## src/rtl/imem_loader_if.sv

```systemverilog
// Byte-stream input and instruction-memory write port of the loader.
// slave = loader side, master = stream source / memory observer side.
interface imem_loader_if #(
   parameter int WIDTH1 = 32
);
   logic              in_valid;
   logic [7:0]        in_data;
   logic              in_ready;
   logic              wr;
   logic [WIDTH1-1:0] addr;
   logic [WIDTH1-1:0] wdata;

   modport master (
      output in_valid,
      output in_data,
      input  in_ready,
      input  wr,
      input  addr,
      input  wdata
   );

   modport slave (
      input  in_valid,
      input  in_data,
      output in_ready,
      output wr,
      output addr,
      output wdata
   );
endinterface

```

## src/rtl/imem_loader.sv

```systemverilog
// Streams a length-prefixed little-endian image into instruction memory
// and holds the core in reset until the image is complete.
module imem_loader #(
   parameter int WIDTH1        = 32,
   parameter int MEM_SIZE      = 1024,
   parameter int INST_POSITION = 10
) (
   input  logic         clk,
   input  logic         reset,
   input  logic         start,
   imem_loader_if.slave bus,
   output logic         core_hold,
   output logic         done,
   output logic         error
);
   typedef enum logic [2:0] {
      S_IDLE,
      S_LEN_LO,
      S_LEN_HI,
      S_DATA,
      S_WRITE,
      S_DONE,
      S_ERR
   } state_t;

   localparam logic [15:0] LP_MAX = 16'(MEM_SIZE - INST_POSITION);

   state_t            r_state;
   logic [15:0]       r_cnt;
   logic [15:0]       r_widx;
   logic [1:0]        r_bidx;
   logic              r_in_ready;
   logic              r_wr;
   logic [WIDTH1-1:0] r_addr;
   logic [WIDTH1-1:0] r_wdata;
   logic              r_core_hold;
   logic              r_done;
   logic              r_error;

   logic              w_xfer;
   logic [15:0]       w_count;
   logic [WIDTH1-1:0] w_slot;

   assign w_xfer  = bus.in_valid & r_in_ready;
   assign w_count = {bus.in_data, r_cnt[7:0]};
   assign w_slot  = WIDTH1'(INST_POSITION) + WIDTH1'(r_widx);

   assign bus.in_ready = r_in_ready;
   assign bus.wr       = r_wr;
   assign bus.addr     = r_addr;
   assign bus.wdata    = r_wdata;
   assign core_hold    = r_core_hold;
   assign done         = r_done;
   assign error        = r_error;

   always_ff @(posedge clk or negedge reset) begin
      if (!reset) begin
         r_state     <= S_IDLE;
         r_cnt       <= '0;
         r_widx      <= '0;
         r_bidx      <= '0;
         r_in_ready  <= 1'b0;
         r_wr        <= 1'b0;
         r_addr      <= '0;
         r_wdata     <= '0;
         r_core_hold <= 1'b1;
         r_done      <= 1'b0;
         r_error     <= 1'b0;
      end else begin
         // wr is a single-cycle strobe, raised only on WRITE entry
         r_wr <= 1'b0;
         unique case (r_state)
            S_IDLE, S_DONE, S_ERR: begin
               if (start) begin
                  r_state     <= S_LEN_LO;
                  r_in_ready  <= 1'b1;
                  r_done      <= 1'b0;
                  r_error     <= 1'b0;
                  r_core_hold <= 1'b1;
               end
            end
            S_LEN_LO: begin
               if (w_xfer) begin
                  r_cnt[7:0] <= bus.in_data;
                  r_state    <= S_LEN_HI;
               end
            end
            S_LEN_HI: begin
               if (w_xfer) begin
                  r_cnt <= w_count;
                  if (w_count == 16'd0) begin
                     r_state     <= S_DONE;
                     r_in_ready  <= 1'b0;
                     r_done      <= 1'b1;
                     r_core_hold <= 1'b0;
                  end else if (w_count > LP_MAX) begin
                     r_state    <= S_ERR;
                     r_in_ready <= 1'b0;
                     r_error    <= 1'b1;
                  end else begin
                     r_state <= S_DATA;
                     r_widx  <= '0;
                     r_bidx  <= '0;
                  end
               end
            end
            S_DATA: begin
               if (w_xfer) begin
                  r_wdata[{r_bidx, 3'b000} +: 8] <= bus.in_data;
                  r_bidx <= r_bidx + 2'd1;
                  if (r_bidx == 2'd3) begin
                     r_state    <= S_WRITE;
                     r_in_ready <= 1'b0;
                     r_wr       <= 1'b1;
                     r_addr     <= w_slot << 2;
                  end
               end
            end
            S_WRITE: begin
               if ((r_widx + 16'd1) == r_cnt) begin
                  r_state     <= S_DONE;
                  r_done      <= 1'b1;
                  r_core_hold <= 1'b0;
               end else begin
                  r_widx     <= r_widx + 16'd1;
                  r_state    <= S_DATA;
                  r_in_ready <= 1'b1;
               end
            end
            default: begin
               r_state    <= S_IDLE;
               r_in_ready <= 1'b0;
            end
         endcase
      end
   end
endmodule

```

## src/flat_wrapper.sv

```systemverilog
// flat-port wrapper written by rule: the top's interface ports become plain ports
module imem_loader_flat 
#(
   parameter int WIDTH1        = 32,
   parameter int MEM_SIZE      = 1024,
   parameter int INST_POSITION = 10
)
  (clk, reset, start, core_hold, done, error, bus_in_valid, bus_in_data, bus_in_ready, bus_wr, bus_addr, bus_wdata);
  imem_loader_if #(.WIDTH1(WIDTH1)) bus_i ();
  input  logic clk;
  input  logic reset;
  input  logic start;
  output logic core_hold;
  output logic done;
  output logic error;
  input wire logic [$bits(bus_i.in_valid)-1:0] bus_in_valid;
  input wire logic [$bits(bus_i.in_data)-1:0] bus_in_data;
  output wire logic [$bits(bus_i.in_ready)-1:0] bus_in_ready;
  output wire logic [$bits(bus_i.wr)-1:0] bus_wr;
  output wire logic [$bits(bus_i.addr)-1:0] bus_addr;
  output wire logic [$bits(bus_i.wdata)-1:0] bus_wdata;
  assign bus_i.in_valid = bus_in_valid;
  assign bus_i.in_data = bus_in_data;
  assign bus_in_ready = bus_i.in_ready;
  assign bus_wr = bus_i.wr;
  assign bus_addr = bus_i.addr;
  assign bus_wdata = bus_i.wdata;
  imem_loader #(.WIDTH1(WIDTH1), .MEM_SIZE(MEM_SIZE), .INST_POSITION(INST_POSITION)) u_core (.clk(clk), .reset(reset), .start(start), .bus(bus_i), .core_hold(core_hold), .done(done), .error(error));
endmodule
```

## config.mk

```make
export PLATFORM = ihp-sg13g2
export DESIGN_NAME = imem_loader_flat
export DESIGN_NICKNAME = d
export VERILOG_FILES = /design/src/rtl/imem_loader_if.sv /design/src/rtl/imem_loader.sv /design/src/flat_wrapper.sv
export SDC_FILE = /design/constraint.sdc
export NUM_CORES = 1
export LEC_CHECK = 0
export BUFFER_PORTS_ARGS = -buffer_cell sg13g2_buf_2
export CORE_MARGIN = 35
export CORE_UTILIZATION = 40
export CTS_BUF_LIST = sg13g2_buf_8
export CTS_CLUSTER_DIAMETER = 80
export DETAILED_ROUTE_END_ITERATION = 10
export PLACE_DENSITY = 0.71
export SLEW_MARGIN = 20
export SYNTH_ARGS = -nofsm -noshare
export SYNTH_HDL_FRONTEND = slang
export SYNTH_SLANG_ARGS = --single-unit
```

## constraint.sdc

```tcl
create_clock -name clk -period 2.15 [get_ports clk]
set_input_delay 0.1075 -clock clk [delete_from_list [all_inputs] [get_ports clk]]
set_output_delay 0.1075 -clock clk [all_outputs]
set_load 0.02 [all_outputs]
```

==> results of run 1 <==
-- logic make-up after synthesis --
kind of cell / count (synthesis)
xor+xnor: 28
other cells: 1
simple gates: 184
buf+inv: 99
flops: 91
compound gates: 81
mux: 50
-- critical path: cells and delay by family (launching register included) --
kind | cells | cell delay [ns]
AO/OA/AOI/OAI | 3 | 0.40
XOR/XNOR | 1 | 0.15
buffers and inverters | 1 | 0.15
flip-flops | 1 | 0.26
AND/OR/NAND/NOR | 4 | 0.91
-- cell type report --
| type | instances | share of cell area (%) |
|---|---|---|
| clock buffers | 17 | 4.06 |
| clock inverters | 5 | 0.275 |
| inverters | 26 | 1.43 |
| multi-input cells | 343 | 38.2 |
| flip-flops and latches | 91 | 45.1 |
| tie cells | 15 | 1.10 |
| repair buffers | 116 | 9.81 |
-- registers in the layout, summed over array words and instances (netlist names) --
register             flops
u_core.bus.wdata        32
u_core.bus.addr         17
u_core.r_cnt            16
u_core.r_widx           16
u_core.r_state           3
u_core.r_bidx            2
u_core.bus.in_ready      1
u_core.bus.wr            1
u_core.core_hold         1
u_core.done              1
u_core.error             1
-- placed cells by master (no fill, tap or decap), types with 2 or more instances in the layout --
cell type,Yosys,routed
nor2_1,29,29
nand2_1,40,40
or4_1,2,2
o21ai_1,59,59
a21oi_1,8,8
nand4_1,10,10
or2_1,6,6
xor2_1,6,6
nor2b_1,5,5
nor3_1,25,25
a21o_1,5,5
nand3_1,18,18
nand2b_1,16,16
and3_1,8,8
nand3b_1,6,6
buf_1,51,49
inv_1,26,31
buf_2,6,66
dfrbpq_1,91,91
nor4_1,11,11
tielo,1,15
mux2_1,50,50
a22oi_1,3,3
xnor2_1,22,22
a221oi_1,5,5
or3_1,5,5
buf_8,11,17
-- metal layers --
metal   routed length (µm)  vias up
Metal4                 563        2
Metal2                8950     1767
Metal3                8570      115
Metal5                  39        -
Metal1                   -     2007
-- what timing repair did --
action                                  CTS  global route
resized for setup                         0             0
endpoints found under the setup margin    0             6
setup buffers                             0             4
-- through the flow --
stage	instance area (µm²)	power, W	hold slack [ns]	utilization (%)
6_report	9880	0.00659	0.108	44.3
3_3_place_gp	9410	0.00556	0.271	42.2
5_1_grt	9880	0.00696	0.0987	44.3
2_1_floorplan	9270	0.00515	0.205	-
3_5_place_dp	9410	0.00563	0.276	42.2
4_1_cts	9840	0.00664	0.101	44.2
-- final timing paths --
| check | from | endpoint | slack [ns] | cells past startpoint |
|---|---|---|---|---|
| max in group asynchronous | reset | u_core.r_bidx[0] | 1.39 | 4 |
| min in group clk | bus_in_data[7] | u_core.r_cnt[7] | 0.11 | 3 |
| hold reg to reg | u_core.bus.addr[6] | u_core.bus.addr[6] | 0.28 | 2 |
| setup / recovery | u_core.r_widx[4] | u_core.r_widx[3] | 0.13 | 9 |
| hold / removal | reset | u_core.bus.wr | 0.11 | 1 |
| setup reg to reg | u_core.r_widx[4] | u_core.r_widx[3] | 0.13 | 9 |
-- power groups by stage --
stage / combinational (W) / sequential (W) / clock [W]
6_report: 0.00194 / 0.00365 / 0.000998
5_1_grt: 0.00215 / 0.00373 / 0.00108
4_1_cts: 0.00195 / 0.00366 / 0.00102
3_5_place_dp: 0.00195 / 0.00368 / 0
3_3_place_gp: 0.00192 / 0.00365 / 0
2_1_floorplan: 0.00148 / 0.00367 / 0
==> reports/qor.txt, run 1 <==
GRT Total Usage - 4.96%
Max Clock Skew - 0.00310 ns
Setup CP Type - reg2reg
Core ar. - 22,300 µm²
tapcell count - 0
gr busiest metal - Metal2
Slowest-stage cell, CP - nor4_1
WL/cell - 29.6 µm
mux cell area share after synthesis - 9.90%
drt drc - 0
Multi-input gate area - 3770 µm²
flops & latches, synth - 91
RSZ-0062 raised after global routing - false
vias in the first global route - 3,964
DP Worst Slack - 0.152 ns
failing checks - fanout limit
worst skew pair latency - 0.23 ns
Yosys top cell area share - 48.6%
CTS root buf - buf_8
compound-gate portion of the synthesized area - 8.63%
simple-gate share of the synthesized area - 18.2%
sequential share of power - 55.5%
Die X - 221 µm
mapped cell area - 9170 µm²
relative slew slack - 87.7%
critical path arrival - 2.11 ns
P_int - 0.00470 W
min Tclk post-route - 2.02 ns
largest net degree at the start of global routing - 17
Routed Antenna Nets - 0
CP cell instances - nand3_1, nor4_1, xnor2_1, a21oi_2, nand4_1, or2_2, a21o_1, buf_2, o21ai_1
max-fanout violation count - 1
final WL - 18,100 µm
Final Slew Violations - 0
PwrDens - 667 nW/µm²
Worst-Margin Slew - 0.308 ns
First-pass DRT Iterations - 4
global-route wire length before repair - 27,800 µm
peak supply drop - 6570 µV
crit-path max FO - 8
CTS tree - done
Post-Route Setup TNS - 0 ns
status - complete, but fails checks
clock-pin slew on the worst setup and hold paths - 0.03 ns
Post-synth top flop - dfrbpq_1
Netlist cell types - 33
Pleak - 827 nW
vias per cell - 6.35
Rows - 39
IO Port Bufs - 65
WP data required - 2.24 ns
share of cells above drive strength 1 - 14.0%
sw frac - 28.6%
Area Growth Syn to Fin - 7.76%
Metal2 Usage GRT - 11.5%
hold_buf cts - 0
Hold Fails Final Rpt - 0
Metal3 layer usage reported by global route - 8.63%
GR Util Metal4 - 0%
Final period util - 93.8%
main combinational cell family by area after synthesis - simple AND/OR/NAND/NOR gates
final setup fails - 0
sequential standard cell area - 4460 µm²
Layout fillers - 1,335
Iter 0 DRT Violations - 165
most frequent cell after synthesis - dfrbpq_1
f_max - 496 MHz
GPL Wtd Cong - 0.537
Net Switching - 0.00188 W
post-synthesis xor/xnor area fraction - 4.43%
non-filler cells, final - 613
Die Ht - 221 µm
sequential area share after synthesis - 48.6%
worst min-delay path class - in2async
Largest stage delay, worst path - 0.34 ns
share of total power in the clock network - 15.2%
CTS buffer count - 17
DP HPWL - 14,500 µm
area leader, netlist - dfrbpq_1
Worst setup SP type - flip-flop
logic gate share of total power - 29.4%
Die Area - 49,000 µm²
Worst setup EP type - flip-flop
dpl cells - 587
initial antenna violation count - 0
Max H-tree Level - 4
io pins - 81
syn_area_per_cell - 17.2 µm²
max-cap viol count - 0
via count - 3,891
Area contributors post-synth - dfrbpq_1 (49%), mux2_1 (9.9%), o21ai_1 (5.8%)
list of most frequent post-synthesis cells - dfrbpq_1 (91), o21ai_1 (59), buf_1 (51), mux2_1 (50), nand2_1 (40)
Ys Warns - 1
maximum clock path buffer count - 2
fin nets - 622
CTS Sinks - 91
final worst setup slack - 0.134 ns
GRT overflow - 0
Starting Density - 41.1%
Mapped Cells - 534
# diodes - 0
(Power assumes the default switching activity.)
==> run 2, diff against run 1 <==
==> constraint.sdc (replaced) <==
create_clock -name clk -period 2.6 [get_ports clk]
set_input_delay 0.13 -clock clk [delete_from_list [all_inputs] [get_ports clk]]
set_output_delay 0.13 -clock clk [all_outputs]
set_load 0.02 [all_outputs]
==> reports/qor.txt, run 2 (synthesized netlist as in run 1, its figures left out) <==
status - complete, but fails checks
failing checks - fanout limit
Final Slew Violations - 0
vias per cell - 6.42
share of total power in the clock network - 15.2%
GPL Wtd Cong - 0.542
most frequent cells in the layout - dfrbpq_1 (91), buf_2 (65), o21ai_1 (59)
io pins - 81
Slowest-stage cell, CP - nand4_1
DP HPWL - 14,700 µm
# diodes - 0
min Tclk post-route - 2.24 ns
GRT overflow - 0
GRT Total Usage - 5.04%
Worst setup EP type - flip-flop
commonest non-fill, non-tap cell in the layout - dfrbpq_1
fin util - 44.0%
Final period util - 86.3%
Rows - 39
Resize count post-CTS - 0
final worst setup slack - 0.356 ns
Max Clock Skew - 0.0102 ns
DP Worst Slack - 0.398 ns
CP cell instances - nand4_1, or4_1, nand3b_1, nand4_1, a21oi_1, or2_2, a21o_1, buf_1, a221oi_1
CTS Sinks - 91
critical path arrival - 2.33 ns
peak supply drop - 8160 µV
Routed Antenna Nets - 0
RSZ-0062 raised after global routing - false
postcts setup bufs - 0
IO Port Bufs - 65
maximum clock path buffer count - 2
tapcell count - 0
largest net degree at the start of global routing - 17
max-fanout violation count - 1
share of cells above drive strength 1 - 13.9%
final setup fails - 0
Die Ht - 221 µm
logic gate share of total power - 29.4%
Area Growth Syn to Fin - 6.95%
Iter 0 DRT Violations - 193
Core ar. - 22,300 µm²
Die X - 221 µm
Worst setup SP type - flip-flop
drt drc - 0
max reg flops - 32
WL/cell - 30.7 µm
initial antenna violation count - 0
global-route wire length before repair - 28,000 µm
max-cap viol count - 0
relative slew slack - 82.0%
worst skew pair latency - 0.23 ns
Worst-Margin Slew - 0.451 ns
sw frac - 28.8%
clock-pin slew on the worst setup and hold paths - 0.03 ns
Largest stage delay, worst path - 0.43 ns
via count - 3,879
Max H-tree Level - 4
Largest delay share family, worst path - simple AND/OR/NAND/NOR gates
WHS - 0.124 ns
Setup CP Type - reg2reg
Layout fillers - 1,346
CTS root buf - buf_8
vias in the first global route - 4,058
Pleak - 829 nW
Post-Route Setup TNS - 0 ns
P_int - 0.00388 W
most frequent CP cell - nand4_1
worst min-delay path class - in2reg
Hold Fails Final Rpt - 0
WP data required - 2.69 ns
hold_buf cts - 0
PwrDens - 556 nW/µm²
CTS buffer count - 17
Die Area - 49,000 µm²
Net Switching - 0.00157 W
final WL - 18,500 µm
Starting Density - 41.1%
crit-path max FO - 8
f_max - 446 MHz
fin nets - 613
First-pass DRT Iterations - 4
sequential share of power - 55.4%
Worst Path Buf+Inv - 1
CTS tree - done
[run 2: cell types whose count changed in the layout (fill, tap and decap cells not counted)]
cell   before  now
buf_1      49   42
buf_2      66   65
buf_4       1    0
[run 2: worst reg2reg max path: cells and delay by family, from the launching register on]
family	cells	stage delay [ns]
buffers and inverters	1	0.18
AOI/OAI and AO/OA	3	0.45
DFF	1	0.28
and+or+nand+nor	5	1.20
[run 2: power by group through the flow]
stage               combinational [W]  clock, W  sequential (W)
global placement              0.00158         0         0.00301
finish                        0.00160  0.000830         0.00302
global route                  0.00177  0.000886         0.00308
CTS                           0.00162  0.000847         0.00303
detailed placement            0.00162         0         0.00304
floorplan                     0.00123         0         0.00303
[run 2: worst paths after layout]
kind                                         start                 end  slack (ns)  cells past startpoint
worst max-delay path              u_core.r_widx[8]   u_core.r_widx[14]        0.36                      9
worst min-delay path                bus_in_data[7]     u_core.r_cnt[7]        0.12                      3
worst max register to register    u_core.r_widx[8]   u_core.r_widx[14]        0.36                      9
worst min register to register  u_core.bus.addr[4]  u_core.bus.addr[4]        0.28                      2
max in group asynchronous                    reset    u_core.r_widx[0]        1.67                      4
min in group asynchronous                    reset    u_core.r_cnt[10]        0.15                      1
[run 2: through the flow]
stage | power [W] | instance area (µm²) | cells
floorplan | 0.00426 | 9270 | 548
global placement | 0.00460 | 9380 | 582
detailed placement | 0.00466 | 9380 | 582
CTS | 0.00550 | 9810 | 604
global route | 0.00574 | 9810 | 604
finish | 0.00545 | 9810 | 604
[run 2: per-layer routing]
metal   vias up  routed length, µm  global-route usage [%]
Metal5        -                  9                       0
Metal4        2                421                       0
Metal3       69               8680                    8.61
Metal2     1820               9420                    11.8
Metal1     1988                  -                       -
[run 2: area by class of cell]
cell class / count / area [µm²] / area share, %
Multi-Input combinational cell: 343 / 3770 / 38.5
Inverter: 26 / 142 / 1.44
Clock inverter: 5 / 27.2 / 0.278
Clock buffer: 17 / 401 / 4.09
Timing Repair Buffer: 107 / 894 / 9.12
Tie cell: 15 / 109 / 1.11
Sequential cell: 91 / 4460 / 45.5
==> run 3, diff against run 2 <==
--- a/config.mk
+++ b/config.mk
@@ -5,13 +5,13 @@
 export SDC_FILE = /design/constraint.sdc
 export NUM_CORES = 1
 export LEC_CHECK = 0
-export BUFFER_PORTS_ARGS = -buffer_cell sg13g2_buf_2
 export CORE_MARGIN = 35
 export CORE_UTILIZATION = 40
 export CTS_BUF_LIST = sg13g2_buf_8
 export CTS_CLUSTER_DIAMETER = 80
 export DETAILED_ROUTE_END_ITERATION = 10
-export PLACE_DENSITY = 0.71
+export DONT_BUFFER_PORTS = 1
+export PLACE_DENSITY = 0.67
 export SLEW_MARGIN = 20
 export SYNTH_ARGS = -nofsm -noshare
 export SYNTH_HDL_FRONTEND = slang
==> reports/qor.txt, run 3 (synthesized netlist as in run 1, its figures left out) <==
peak supply drop - 6890 µV
relative slew slack - 82.3%
Rows - 39
PnR Total Power - 0.00520 W
Pleak - 873 nW
max-cap viol count - 0
Routed Antenna Nets - 0
DP HPWL - 13,100 µm
Worst R2R End - u_core.r_widx[3]
Cell Area, Placed - 8690 µm²
Area Growth Syn to Fin - -0.416%
critical path arrival - 2.34 ns
vias per cell - 6.76
non-filler cells, final - 526
final WL - 17,200 µm
Resize count post-CTS - 0
reg2reg start - u_core.r_widx[9]
Reg2Reg Setup Slack - 0.36 ns
GRT Total Usage - 4.73%
final setup fails - 0
largest net degree at the start of global routing - 92
WHS - 0.0170 ns
hold_buf cts - 1
Worst setup EP type - flip-flop
crit-path max FO - 8
Final Slew Violations - 0
Layout fillers - 1,330
min Tclk post-route - 2.24 ns
# diodes - 0
maximum clock path buffer count - 2
Starting Density - 41.1%
via count - 3,556
initial antenna violation count - 0
max-fanout violation count - 1
io pins - 81
Worst Setup SP - u_core.r_widx[9]
f_max - 446 MHz
R2R cell count - 9
worst skew pair latency - 0.23 ns
Final period util - 86.3%
Die X - 221 µm
PwrDens - 569 nW/µm²
Metal3 wire length - 8750 µm
Setup CP Type - reg2reg
commonest non-fill, non-tap cell in the layout - dfrbpq_1
CTS buffer count - 17
Iter 0 DRT Violations - 160
Metal3 layer usage reported by global route - 8.74%
gr busiest metal - Metal2
CTS root buf - buf_8
Die Area - 49,000 µm²
GPL Wtd Cong - 0.529
global-route wire length before repair - 26,000 µm
tapcell count - 0
WL Metal2 - 7940 µm
max reg flops - 32
fin area - 9130 µm²
failing checks - fanout limit
Worst-Margin Slew - 0.444 ns
postcts setup bufs - 0
WP data required - 2.69 ns
First-pass DRT Iterations - 4
clock-pin slew on the worst setup and hold paths - 0.03 ns
IO Port Bufs - 0
fin nets - 535
share of cells above drive strength 1 - 3.61%
Worst setup SP type - flip-flop
Max Clock Skew - 0.00568 ns
Core ar. - 22,300 µm²
Die Ht - 221 µm
GR Util Metal4 - 0%
status - complete, but fails checks
CTS tree - done
Hold Fails Final Rpt - 0
CTS Sinks - 91
GRT overflow - 0
most frequent cells in the layout - dfrbpq_1 (91), o21ai_1 (59), mux2_1 (50)
dpl cells - 503
Metal4 wire len - 505 µm
Max H-tree Level - 4
Post-Route Setup TNS - 0 ns
worst min-delay path class - in2async
vias in the first global route - 3,589
RSZ-0062 raised after global routing - false
drt drc - 0
Metal2 Usage GRT - 10.3%
WL/cell - 32.8 µm
==> run 3: stage by stage <==
step	worst slack [ns]	utilization [%]
global placement	0.546	39.0
finish	0.357	41.0
global route	0.218	41.0
detailed placement	0.379	39.0
floorplan	0.961	-
CTS	0.378	41.0
==> run 3: how the worst max path moves through the flow <==
stage / cells after the start / end
6_report: 9 / u_core.r_widx[3]
5_1_grt: 9 / u_core.r_widx[3]
4_1_cts: 9 / u_core.r_widx[3]
3_5_place_dp: 9 / u_core.r_widx[3]
3_3_place_gp: 9 / u_core.r_widx[2]
2_1_floorplan: 12 / u_core.r_widx[4]
==> run 3: metal layers <==
metal	vias to the layer above	share of wire, %
Metal2	1633	46
Metal3	89	51
Metal4	2	2.9
Metal5	-	0.19
Metal1	1832	-
==> run 3: final cells by class <==
cell class / instances / area, µm² / share of cell area [%]
repair buffers: 29 / 220 / 2.40
flip-flops and latches: 91 / 4460 / 48.8
tie cells: 15 / 109 / 1.19
clock inverters: 5 / 27.2 / 0.298
multi-input cells: 343 / 3770 / 41.3
inverters: 26 / 142 / 1.55
clock buffers: 17 / 401 / 4.39
==> run 3: worst max-delay path: stages (launching register included) <==
cell      delay, ns
dfrbpq_1       0.28
nand4_1        0.43
or4_1          0.37
nand3b_1       0.14
nand4_1        0.08
a21oi_1        0.09
or2_2          0.21
a21o_1         0.24
buf_1          0.17
o21ai_1        0.11
==> run 3: report_power, final <==
group / internal, W / switching, W
logic: 0.000555 / 0.000570
registers: 0.00269 / 0.000551
clock network: 0.000482 / 0.000347
